==> config.mk <==
export PLATFORM = ihp-sg13g2
export DESIGN_NAME = serial_add_ctrl
export DESIGN_NICKNAME = d
export VERILOG_FILES = /design/src/rtl/serial_add_ctrl.sv
export SDC_FILE = /design/constraint.sdc
export NUM_CORES = 1
export LEC_CHECK = 0
export ABC_AREA = 1
export BUFFER_PORTS_ARGS = -buffer_cell sg13g2_buf_1
export CAP_MARGIN = 20
export CORE_UTILIZATION = 45
export CTS_BUF_LIST = sg13g2_buf_8
export CTS_CLUSTER_DIAMETER = 30
export DETAILED_ROUTE_END_ITERATION = 8
export GPL_TIMING_DRIVEN = 0
export PLACE_DENSITY = 0.67
export SLEW_MARGIN = 20
export SYNTH_ARGS = -nofsm -noshare
export SYNTH_HDL_FRONTEND = slang
export SYNTH_HIERARCHICAL = 1
export SYNTH_SLANG_ARGS = --single-unit
==> constraint.sdc <==
create_clock -name clk -period 1.4 [get_ports clk]
set_input_delay 0.28 -clock clk [delete_from_list [all_inputs] [get_ports clk]]
set_output_delay 0.28 -clock clk [all_outputs]
set_load 0.02 [all_outputs]
==> src/rtl/serial_add_ctrl.sv <==
// Bit-serial adder: one full_adder reused LSB-first over WIDTH clocks, closed by a carry flop.
// start/busy/done command handshake; Sum/Cout are registered and hold until the next done.

module full_adder (
  input  logic A,
  input  logic B,
  input  logic C,
  output logic Sum,
  output logic Carry
);
  assign Sum   = A ^ B ^ C;
  assign Carry = (A & B) | (C & (A ^ B));
endmodule

module serial_add_ctrl #(
  parameter int WIDTH = 8
) (
  input  logic             clk,
  input  logic             rst_n,
  input  logic             start,
  input  logic [WIDTH-1:0] A,
  input  logic [WIDTH-1:0] B,
  input  logic             Cin,
  output logic             busy,
  output logic             done,
  output logic [WIDTH-1:0] Sum,
  output logic             Cout
);
  localparam int              CNT_W    = (WIDTH > 1) ? $clog2(WIDTH) : 1;
  localparam logic [CNT_W-1:0] LAST_BIT = CNT_W'(WIDTH - 1);

  typedef enum logic [1:0] {
    IDLE = 2'd0,
    RUN  = 2'd1,
    DONE = 2'd2
  } state_t;

  state_t           state;
  state_t           state_nxt;
  logic [CNT_W-1:0] cnt;
  logic [WIDTH-1:0] a_sh;
  logic [WIDTH-1:0] b_sh;
  logic [WIDTH-1:0] partial;
  logic [WIDTH-1:0] partial_nxt;
  logic             carry_q;
  logic             fa_sum;
  logic             fa_carry;

  full_adder fa (
    .A    (a_sh[0]),
    .B    (b_sh[0]),
    .C    (carry_q),
    .Sum  (fa_sum),
    .Carry(fa_carry)
  );

  // Sum bits enter at the MSB end so bit 0 lands in partial[0] after WIDTH shifts.
  generate
    if (WIDTH == 1) begin : g_one
      assign partial_nxt = fa_sum;
    end else begin : g_multi
      assign partial_nxt = {fa_sum, partial[WIDTH-1:1]};
    end
  endgenerate

  always_comb begin
    state_nxt = state;
    case (state)
      IDLE:    if (start) state_nxt = RUN;
      RUN:     if (cnt == LAST_BIT) state_nxt = DONE;
      DONE:    state_nxt = IDLE;
      default: state_nxt = IDLE;
    endcase
  end

  always_ff @(posedge clk) begin
    if (!rst_n) begin
      state   <= IDLE;
      cnt     <= '0;
      carry_q <= 1'b0;
      a_sh    <= '0;
      b_sh    <= '0;
      partial <= '0;
      busy    <= 1'b0;
      done    <= 1'b0;
      Sum     <= '0;
      Cout    <= 1'b0;
    end else begin
      state <= state_nxt;
      busy  <= (state_nxt == RUN);
      done  <= (state_nxt == DONE);
      case (state)
        IDLE: begin
          if (start) begin
            a_sh    <= A;
            b_sh    <= B;
            carry_q <= Cin;
            cnt     <= '0;
          end
        end
        RUN: begin
          partial <= partial_nxt;
          carry_q <= fa_carry;
          a_sh    <= a_sh >> 1;
          b_sh    <= b_sh >> 1;
          cnt     <= cnt + CNT_W'(1);
          // Result is published on the same edge that processes the last bit,
          // so it is already valid while done is high.
          if (cnt == LAST_BIT) begin
            Sum  <= partial_nxt;
            Cout <= fa_carry;
          end
        end
        default: ;
      endcase
    end
  end

endmodule

# [Word-level counts from Yosys, hierarchy flattened]
# Index checks and enable logic that the tools add are counted.
[totals] elab_cells=36 regBits=41 out_inout_bits=11 inputBits=20
[classes] n_bitwise=5 add_sub_neg=1 n_eq_ne=5 reduce_logical=4 mux=11
[op_table] op="$pmux W8 S2" count=2
[op_table] op="$mux W8" count=2
[op_table] op="$pmux W3 S2" count=1
[op_table] op="$eq A2 B1 Y1 const B" count=2
[op_table] op="$mux W2" count=2
[op_table] op="$pmux W2 S2" count=1
[op_table] op="$reduce_and A2 Y1" count=2
[op_table] op="$add A3 B1 Y3 const B" count=1
[op_table] op="$eq A3 B3 Y1 const B" count=1
[op_table] op="$mux W3" count=1
[op_table] op="$and A1 B1 Y1" count=2
[op_table] op="$eq A2 B2 Y1 const B" count=1
[op_table] op="$logic_not A2 Y1" count=1
[op_table] op="$ne A2 B2 Y1 const B" count=1
[op_table] op="$pmux W1 S2" count=1
[op_table] op="$reduce_bool A2 Y1" count=1
[op_table] op="$xor A1 B1 Y1" count=2
[op_table] op="$mux W1" count=1
[op_table] op="$or A1 B1 Y1" count=1

# [Logic depth before layout (Yosys ltp)]
# Gate-level depths: netlist of run 1.
[logic_depth] word_depth=4 mapped_depth=7 mapped_depth_nobuf=6

# [By module]
# The synthesis of run 1 kept the hierarchy.
[modules_own_cells] mod="serial_add_ctrl" instances=1 area_per_inst_um2=3356.6 seq_area_each_um2=1861.6 cells_each=200
[modules_own_cells] mod="full_adder" instances=1 area_per_inst_um2=88.9 seq_area_each_um2=0.0 cells_each=11

# [Worst setup path after synthesis of run 1]
# No wires, ideal clock.
[synth_timing] kind="reg-to-reg" startpoint="reg state[0]" endpoint="reg Cout" synth_period_minus_slack_ns=0.848 setup_time_ns=0.120 arrival_ns=0.729 n_path_buf=2 setup_slack_ns=0.552 required_time_ns=1.280 stages_incl_launch_ff=7 cell_sequence="dfrbpq_1 buf_8 inv_2 nor2_2 buf_4 nand4_1 nand2_1"
[synth_between] elab_chain_len=2
[synth_rtl] item="start: declaration" line="38" rtl="state_t state;"
[synth_rtl] item="start signal: assignment" line="89" rtl="state <= state_nxt;"
[synth_rtl] item="$eq A2 B1 Y1" line="92" rtl="case (state)"
[synth_rtl] item="$reduce_and A2 Y1 (no line)"
[synth_rtl] item="end signal: assignment" line="111" rtl="Cout <= fa_carry;"
[synth_rtl] item="end: declaration" line="27" rtl="output logic Cout"
# Every way passes these cells.
# A chain may end at the register's enable or synchronous reset.

==> results of run 1 <==
cell families after synthesis:
| group | synth area share |
|---|---|
| other cells | 0.00211 |
| simple gates | 0.283 |
| xor+xnor | 0.00421 |
| compound gates | 0.0948 |
| flops | 0.540 |
| buf+inv | 0.0758 |
state kept, by name, indices dropped and copies added, names as in the netlist:
signal   cells
Cout         1
Sum          8
a_sh         8
b_sh         8
carry_q      1
cnt          3
done         1
partial      7
state        1
power breakdown:
part | switching (W) | internal [W] | total, W
registers | 0.0000242 | 0.00154 | 0.00157
logic | 0.000113 | 0.0000726 | 0.000185
clock network | 0.000276 | 0.000475 | 0.000751
total | 0.000413 | 0.00209 | 0.00250
worst max-delay path: cells and delay by family, from the launching register on:
kind                   cells  cell delay (ns)
AO/OA/AOI/OAI              2             0.16
buffers and inverters      5             0.65
flip-flops                 1             0.24
AND/OR/NAND/NOR            1             0.06
stage by stage:
step	hold WS [ns]	utilization
finish	0.290	0.588
global route	0.295	0.588
CTS	0.284	0.588
detailed placement	0.286	0.557
global placement	0.281	0.543
floorplan	0.270	-
Yosys cell counts:
cell      number  share of area
nor2_1        23          0.048
buf_8          3          0.021
nand3_1        4          0.011
buf_2          6          0.016
a21oi_1       10          0.026
buf_1          3         0.0063
nor3_2         9          0.043
o21ai_1       26          0.068
nand4_1        8          0.025
buf_4          2         0.0084
xnor2_1        1         0.0042
nor3_1        21          0.055
inv_1         11          0.017
inv_2          2         0.0042
nor2b_1        4          0.011
nand2_1       25          0.053
tiehi          1         0.0021
dfrbpq_1      38           0.54
inv_4          1         0.0032
nand2b_1       7          0.018
nand2_2        5          0.016
nor2_2         1         0.0032
final cells by class:
type	count	area [um2]	area share
sequential	38	1860	0.438
multi-input combinational	144	1320	0.310
timing repair buffer	43	312	0.0734
tie	38	276	0.0649
clock buffer	9	212	0.0500
buffer	14	176	0.0414
inverter	14	85.3	0.0201
clock inverter	2	10.9	0.00256
routing by layer:
metal | global-route usage | up-vias | wire length [um]
Metal4 | 0 | 0 | 15
Metal1 | - | 882 | -
Metal5 | 0 | - | 0
Metal2 | 0.147 | 677 | 3160
Metal3 | 0.0948 | 6 | 2770
cells in the final DEF, fill, tap and decap left out:
master,n
buf_8,12
dfrbpq_1,38
a21oi_1,10
nand2_2,5
buf_2,6
nand4_1,8
nand2_1,25
buf_1,46
nor3_1,21
nor2b_1,4
inv_2,2
nor2_1,23
nor2_2,1
tiehi,38
nand3_1,4
inv_4,1
nand2b_1,7
inv_1,13
xnor2_1,1
o21ai_1,26
buf_4,2
nor3_2,9
final timing paths:
check | startpoint | to | slack, ns | depth (start not counted)
max | done | partial[4] | 0.16 | 8
min | A[7] | a_sh[7] | 0.29 | 3
max reg2reg | done | partial[4] | 0.16 | 8
min reg2reg | Cout | Cout | 0.29 | 2
==> results by group, run 1 <==
Clocking
  – Max clock buf depth: 2
  – Worst-path clk slew: around 0.030 ns
  – Hold_buf cts: 0
  – TritonCTS clock tree: built
  – CTS Buf Count: 9
  – # resized after CTS: 0
  – CTS sink cnt: 38
  – Clock Latency Late Sink: approximately 0.17 ns
  – Htree depth: 3
  – Postcts setup bufs: 0
  – CTS root buf: buf_8

Synth
  – Synth Instances: ~210
  – Synth Warn #: 4
  – Netlist cell types: 22
  – Mapped cell area: 3450 um2
  – Post-synthesis sequential area ratio: 0.540
  – Number of synthesized register bits: 38
  – Syn avg cell area: roughly 16 um2

Worst hold path
  – Worst Hold Class: in -> reg

STA
  – Slack of the critical path: 0.163 ns
  – Worst slew margin: 0.920
  – Final period utilization: 0.884
  – Unrepaired setup endpoints after global routing: false
  – Pins over their fanout limit: 0
  – Fmax: 0.808 GHz
  – Final hold vios: 0
  – Minimum clock period: between 1 and 1.5 ns
  – Clk_skew: 0.00323 ns
  – Tightest Pin Transition: between 0.2 and 0.25 ns
  – Count of pins over their slew limit: 0
  – Number of setup violations in the final report: 0
  – TNS Setup: 0 ns

Placement
  – DP HPWL: about 4.7 mm
  – Dpl cell area: ~4000 um2
  – GPL Wtd Cong: slightly below 0.5
  – PortBufs: 29
  – Placed cell count: 291
  – Post-placement setup slack: 0.161 ns

Finish
  – NumNets Final: 322
  – Share of layout cells above drive strength 1: 0.126
  – Fin area: between 4000 and 5000 um2
  – Layout Cells excl Fill: between 300 and 400
  – Layout area overhead: 23.3%
  – Antenna diodes: 0
  – Filler Cells Inserted: 413

Global route
  – First-pass GRT wire length: around 10 mm
  – Largest net degree at the start of global routing: 9
  – Grt ovf: 0
  – Vias in the first global route: around 1700
  – Overall Global Routing Usage: 0.0589
  – Initial antenna violation count: 0

Floorplan
  – Core area: 7220 um2
  – Starting density of the core: 0.477
  – Die height: roughly 120 um
  – Die Wd: 123 um
  – # rows: 22
  – Die area: around 15000 um2
  – Top Ports: 31
  – Well-Tap Cells: 0

Worst setup path
  – Setup crit end kind: flop
  – Slowest-stage cell, CP: dfrbpq_1
  – Critical Path, Cell by Cell: inv_4, nand2_2, buf_8, buf_1, buf_4, buf_1, o21ai_1, a21oi_1
  – Most used cell, CP: buf_1
  – Max incr delay on CP: roughly 0.24 ns
  – Crit path kind: reg -> reg
  – Critical path peak fanout: 8
  – Worst EP arrival: 1.28 ns
  – WP data required: ~1.4 ns
  – Worst setup SP type: flop

Power and ir drop
  – Maximum VDD drop: 9.16 mV
  – Power Total: 0.00250 W
  – Cell Pwr Density: 589 nW/um2
  – Leak Pwr: about 200 nW

Job
  – Number of max-cap violations: 0

Detailed routing
  – First-pass detailed-route iteration total: 4
  – Routed WL: 5.95 mm
  – Drt wl/cell: 19.7 um
  – Via count: about 1600
  – 1st-iter DRT viols: 66
  – Antenna viol nets, final: 0
  – Vias per cell: just over 5
  – DRC errors left: 0

Status
  – Status: complete, no violations
(Power assumes the default switching activity.)
==> inputs of run 2 (changes only) <==
- RECOVER_POWER: not set -> 25
- SLEW_MARGIN: 20 -> 40
==> run 2 against run 1 <==
Effect of this change:
- final cell count is the same
- combinational power is essentially flat
- first-iteration DRC count shrank 7.6%
- wire length shrank 0.13%
- register-to-register slack is essentially flat
- total power is essentially flat
- maximum frequency is essentially flat
- sequential power is essentially flat
- cell area is essentially flat
- critical endpoint unchanged
- largest power group unchanged
==> results by group, run 2 (synthesized netlist as in run 1, its figures left out) <==
Finish
  – Layout area overhead: 23.2% (about the same)
  – Antenna diodes: 0 (unchanged)
  – Most common cell after layout, fill and taps aside: buf_1
  – Layout Cells excl Fill: 302 (unchanged)
  – Most frequent cells in the layout: buf_1, dfrbpq_1, tiehi, o21ai_1, nand2_1
  – NumNets Final: 322 (unchanged)
  – Share of layout cells above drive strength 1: 0.123 (-0.00331)
  – Largest registers: Sum x8, a_sh x8, b_sh x8
  – Fin area: 4250 um2 (about the same)

Global route
  – Grt peak-use layer: Metal2
  – First-pass GRT wire length: 9.96 mm (unchanged)
  – Overall Global Routing Usage: 0.0589 (unchanged)
  – Grt ovf: 0 (unchanged)
  – Largest net degree at the start of global routing: 9 (unchanged)
  – Metal4 usage: 0 (unchanged)
  – Initial antenna violation count: 0 (unchanged)
  – Vias in the first global route: 1652 (unchanged)
  – GR Util Metal3: 0.0948 (unchanged)
  – Metal2 usage: 0.147 (unchanged)

STA
  – Tightest Pin Transition: 0.242 ns (+0.0418 ns)
  – Final period utilization: 0.884 (about the same)
  – Pins over their fanout limit: 0 (unchanged)
  – Worst slew margin: 0.904 (-0.0167)
  – Number of setup violations in the final report: 0 (unchanged)
  – Slack of the critical path: 0.162 ns (-0.000808 ns)
  – Minimum clock period: 1.24 ns (+0.000808 ns)
  – Count of pins over their slew limit: 0 (unchanged)
  – Clk_skew: 0.00321 ns (-0.0000259 ns)
  – TNS Setup: 0 ns (unchanged)
  – Final hold vios: 0 (unchanged)
  – Fmax: 0.808 GHz (about the same)
  – Unrepaired setup endpoints after global routing: false

Worst setup path
  – Most used cell, CP: buf_1
  – Crit path kind: reg -> reg
  – Crit Reg-Reg Endpoint: partial[4]
  – Worst setup path start: done
  – WP data required: 1.44 ns (about the same)
  – Worst EP arrival: 1.28 ns (about the same)
  – Crit path capture: partial[4]
  – Critical path peak fanout: 8 (unchanged)
  – Worst setup SP type: flop
  – RR Startpoint: done
  – R2R cell count: 8 (unchanged)
  – CP top delay family: buffers and inverters
  – WP depth: 8 (unchanged)
  – Critical Path, Cell by Cell: inv_4, nand2_2, buf_8, buf_1, buf_4, buf_1, o21ai_1, a21oi_1
  – Slowest-stage cell, CP: dfrbpq_1
  – Setup crit end kind: flop
  – Worst R2R Setup Slack: 0.16 ns (about the same)
  – Crit path buffers/inverters: 5 (unchanged)
  – Max incr delay on CP: 0.24 ns (about the same)

Detailed routing
  – DRC errors left: 0 (unchanged)
  – Via count: 1562 (-0.19%)
  – Metal4 routed WL: 21 um (+40%)
  – Antenna viol nets, final: 0 (unchanged)
  – Routed WL: 5.94 mm (-0.13%)
  – 1st-iter DRT viols: 61 (-7.6%)
  – First-pass detailed-route iteration total: 4 (unchanged)
  – Vias per cell: 5.17 (-0.19%)
  – Wire length on Metal2: 3.15 mm (-0.16%)
  – Metal3 WL: 2.77 mm (-0.29%)
  – Drt wl/cell: 19.7 um (-0.13%)

Worst hold path
  – Worst Hold Class: in -> reg
  – HP Start: A[7]

Power and ir drop
  – Leak Pwr: 202 nW (about the same)
  – Cell Pwr Density: 589 nW/um2 (about the same)
  – Maximum VDD drop: 8.60 mV (-6.1%)

Clocking
  – Max clock buf depth: 2 (unchanged)
  – Postcts setup bufs: 0 (unchanged)
  – # resized after CTS: 0 (unchanged)
  – CTS root buf: buf_8
  – TritonCTS clock tree: built
  – Clock Latency Late Sink: 0.17 ns (about the same)
  – CTS sink cnt: 38 (unchanged)
  – CTS Buf Count: 9 (unchanged)
  – Worst-path clk slew: 0.03 ns (about the same)
  – Htree depth: 3 (unchanged)
  – Hold_buf cts: 0 (unchanged)

Floorplan
  – Core area: 7220 um2 (unchanged)
  – Die Wd: 123 um (unchanged)
  – Starting density of the core: 0.477 (unchanged)
  – Well-Tap Cells: 0 (unchanged)
  – Die height: 123 um (unchanged)
  – Die area: 15000 um2 (unchanged)
  – Top Ports: 31 (unchanged)
  – # rows: 22 (unchanged)

Placement
  – Placed cell count: 291 (unchanged)
  – GPL Wtd Cong: 0.486 (unchanged)
  – Post-placement setup slack: 0.161 ns (unchanged)
  – DP HPWL: 4.71 mm (unchanged)
  – Dpl cell area: 4030 um2 (unchanged)
  – PortBufs: 29 (unchanged)

Job
  – Number of max-cap violations: 0 (unchanged)

Status
  – Status: complete, no violations
run 2: cell count changes in the layout (fill, tap and decap cells not counted):
cell	previous run	this run
nand2_2	5	4
nand2_1	25	26
run 2: layer usage:
layer,up-vias,part of all wire
Metal1,882,-
Metal2,672,0.53
Metal3,8,0.47
Metal4,0,0.0035
Metal5,-,0
run 2: cell type report:
cell class | count | area, um2
clock inverter | 2 | 10.9
inverter | 14 | 85.3
buffer | 14 | 176
clock buffer | 9 | 212
timing repair buffer | 43 | 312
sequential | 38 | 1860
fill | 414 | 2980
tie | 38 | 276
multi-input combinational | 144 | 1310
run 2: worst register-to-register path, delay by kind of cell, from the launching register on:
kind                   cells  stage delay [ns]
AOI/OAI and AO/OA          2             0.16
buffers and inverters      5             0.65
DFF                        1             0.24
and+or+nand+nor            1             0.06
run 2: worst min-delay path by stage:
stage	end	depth (start not counted)
detailed placement	Cout	2
global placement	Sum[7]	2
finish	a_sh[7]	3
CTS	a_sh[7]	3
global route	a_sh[7]	3
floorplan	partial[1]	2
run 2: power by group:
group | internal (W) | switching (W)
clock | 0.000475 | 0.000276
combinational | 0.0000724 | 0.000112
sequential | 0.00154 | 0.0000242
run 2: per-stage QoR:
stage / power, W / util / hold WS [ns]
global route: 0.00259 / 0.588 / 0.295
floorplan: 0.00170 / - / 0.270
detailed placement: 0.00176 / 0.557 / 0.286
CTS: 0.00252 / 0.588 / 0.284
finish: 0.00250 / 0.588 / 0.290
global placement: 0.00175 / 0.543 / 0.281
==> inputs of run 3 (changes only) <==
- CORE_UTILIZATION: 45 -> 35
- PLACE_DENSITY: 0.67 -> not set
==> run 3 against run 2 <==
Effect of this change:
- combinational power about the same
- total power up 0.56%
- worst setup slack got worse by 0.029 ns
- die area rose by 20%
- register-to-register slack got worse by 0.03 ns
- clock skew is essentially flat
- non-clock buffer count is the same
- count of clock-buffer cells in the layout did not move
- sequential power about the same
- critical path type unchanged
==> results by group, run 3 (synthesized netlist as in run 1, its figures left out) <==
Placement
  – GPL Wtd Cong: 0.472 (-2.9%)
  – Dpl cell area: 4030 um2 (unchanged)
  – Post-placement setup slack: 0.183 ns (+0.0220 ns)
  – DP HPWL: 4.86 mm (+3.2%)
  – Placed cell count: 291 (unchanged)
  – PortBufs: 29 (unchanged)

STA
  – Pins over their fanout limit: 0 (unchanged)
  – TNS Setup: 0 ns (unchanged)
  – Slack of the critical path: 0.133 ns (-0.0290 ns)
  – Unrepaired setup endpoints after global routing: false
  – Number of setup violations in the final report: 0 (unchanged)
  – Worst slew margin: 0.919 (+0.0158)
  – Count of pins over their slew limit: 0 (unchanged)
  – Final hold vios: 0 (unchanged)
  – Tightest Pin Transition: 0.202 ns (-0.0396 ns)
  – Clk_skew: 0.00349 ns (+0.000281 ns)
  – Fmax: 0.789 GHz (-2.3%)
  – Minimum clock period: 1.27 ns (+0.0290 ns)
  – Final period utilization: 0.905 (+0.0207)

Finish
  – Fin area: 4250 um2 (unchanged)
  – Most common cell after layout, fill and taps aside: buf_1
  – Filler Cells Inserted: 580 (+40%)
  – Most frequent cells in the layout: buf_1, dfrbpq_1, tiehi, nand2_1, o21ai_1
  – NumNets Final: 322 (unchanged)
  – Util after Layout: 0.454 (-0.133)
  – Share of layout cells above drive strength 1: 0.123 (unchanged)
  – Layout area overhead: 23.2% (unchanged)
  – Antenna diodes: 0 (unchanged)
  – Largest registers: Sum x8, a_sh x8, b_sh x8
  – Layout Cells excl Fill: 302 (unchanged)

Status
  – Status: complete, no violations

Detailed routing
  – Drt wl/cell: 20.6 um (+4.5%)
  – 1st-iter DRT viols: 82 (+34%)
  – Antenna viol nets, final: 0 (unchanged)
  – Wire length on Metal2: 3.33 mm (+5.7%)
  – Metal4 routed WL: 78 um (+270%)
  – DRC errors left: 0 (unchanged)
  – Vias per cell: 5.17 (-0.13%)
  – Routed WL: 6.21 mm (+4.5%)
  – First-pass detailed-route iteration total: 4 (unchanged)
  – Top Metal Used: Metal4
  – Metal3 WL: 2.80 mm (+1.3%)
  – Via count: 1560 (-0.13%)

Clocking
  – Postcts setup bufs: 0 (unchanged)
  – TritonCTS clock tree: built
  – Clock Latency Late Sink: 0.17 ns (about the same)
  – CTS root buf: buf_8
  – # resized after CTS: 0 (unchanged)
  – CTS sink cnt: 38 (unchanged)
  – CTS Buf Count: 9 (unchanged)
  – Htree depth: 3 (unchanged)
  – Hold_buf cts: 0 (unchanged)
  – Max clock buf depth: 2 (unchanged)
  – Worst-path clk slew: 0.03 ns (about the same)

Floorplan
  – Top Ports: 31 (unchanged)
  – # rows: 25 (+14%)
  – Well-Tap Cells: 0 (unchanged)
  – Die area: 18000 um2 (+20%)
  – Core area: 9340 um2 (+29%)
  – Die Wd: 134 um (+9.6%)
  – Die height: 134 um (+9.6%)
  – Starting density of the core: 0.369 (-0.108)

Power and ir drop
  – Maximum VDD drop: 3.73 mV (-57%)
  – Leak Pwr: 337 nW (+66%)
  – Cell Pwr Density: 593 nW/um2 (+0.56%)

Global route
  – Grt ovf: 0 (unchanged)
  – Overall Global Routing Usage: 0.0527 (-0.00624)
  – Initial antenna violation count: 0 (unchanged)
  – Vias in the first global route: 1690 (+2.3%)
  – Largest net degree at the start of global routing: 9 (unchanged)
  – First-pass GRT wire length: 10.2 mm (+2.5%)

Worst setup path
  – Max incr delay on CP: 0.23 ns (about the same)
  – CP top delay family: buffers and inverters
  – Crit path kind: reg -> reg
  – Setup crit end kind: flop
  – Worst R2R Setup Slack: 0.13 ns (-0.03 ns)
  – Critical path peak fanout: 8 (unchanged)
  – RR Startpoint: done
  – Most used cell, CP: buf_1
  – R2R cell count: 8 (unchanged)
  – Worst EP arrival: 1.31 ns (+0.03 ns)
  – Slowest-stage cell, CP: dfrbpq_1
  – WP data required: 1.45 ns (about the same)
  – Worst setup SP type: flop
  – Crit Reg-Reg Endpoint: partial[6]
  – Critical Path, Cell by Cell: inv_4, nand2_1, buf_8, buf_1, buf_4, buf_1, o21ai_1, a21oi_1
  – Crit path buffers/inverters: 5 (unchanged)

Worst hold path
  – WHS Path Cells: 2 (-1)
  – WHS Endpoint: Cout
  – HP Start: Cout
  – Worst Hold Class: reg -> reg

Job
  – Number of max-cap violations: 0 (unchanged)
[run 3: area by class of cell]
class | count | area [um2] | share of cell area
multi-input combinational | 144 | 1310 | 0.309
clock buffer | 9 | 212 | 0.0500
inverter | 14 | 85.3 | 0.0201
buffer | 14 | 176 | 0.0415
sequential | 38 | 1860 | 0.438
tie | 38 | 276 | 0.0650
clock inverter | 2 | 10.9 | 0.00256
timing repair buffer | 43 | 312 | 0.0735
[run 3: worst max path at each step]
stage / startpoint / to / slack [ns] / depth (start not counted)
detailed placement: state[0] / Sum[7] / 0.18 / 8
global placement: start / a_sh[3] / 0.38 / 5
floorplan: state[0] / Cout / 0.55 / 6
global route: done / partial[5] / 0.03 / 8
finish: done / partial[6] / 0.13 / 8
CTS: state[0] / Sum[7] / 0.16 / 8
[run 3: metrics by stage]
| step | power [W] | hold slack [ns] |
|---|---|---|
| 2_1_floorplan | 0.00170 | 0.270 |
| 3_3_place_gp | 0.00175 | 0.284 |
| 3_5_place_dp | 0.00176 | 0.285 |
| 4_1_cts | 0.00253 | 0.283 |
| 5_1_grt | 0.00261 | 0.289 |
| 6_report | 0.00252 | 0.288 |
[run 3: per-layer routing]
layer / track usage / vias to the layer above
Metal1: - / 880
Metal5: 0 / -
Metal2: 0.130 / 662
Metal3: 0.0856 / 18
Metal4: 0 / 0
[run 3: power breakdown]
part           switching, W  total, W  internal (W)
clock              0.000289  0.000765      0.000475
combinational      0.000113  0.000186     0.0000723
sequential        0.0000242   0.00157       0.00154
total              0.000426   0.00252       0.00209
[run 3: worst min-delay path: cells and delay by family, from the launching register on]
family	cells	cell delay, ns
DFF	1	0.17
and+or+nand+nor	2	0.08
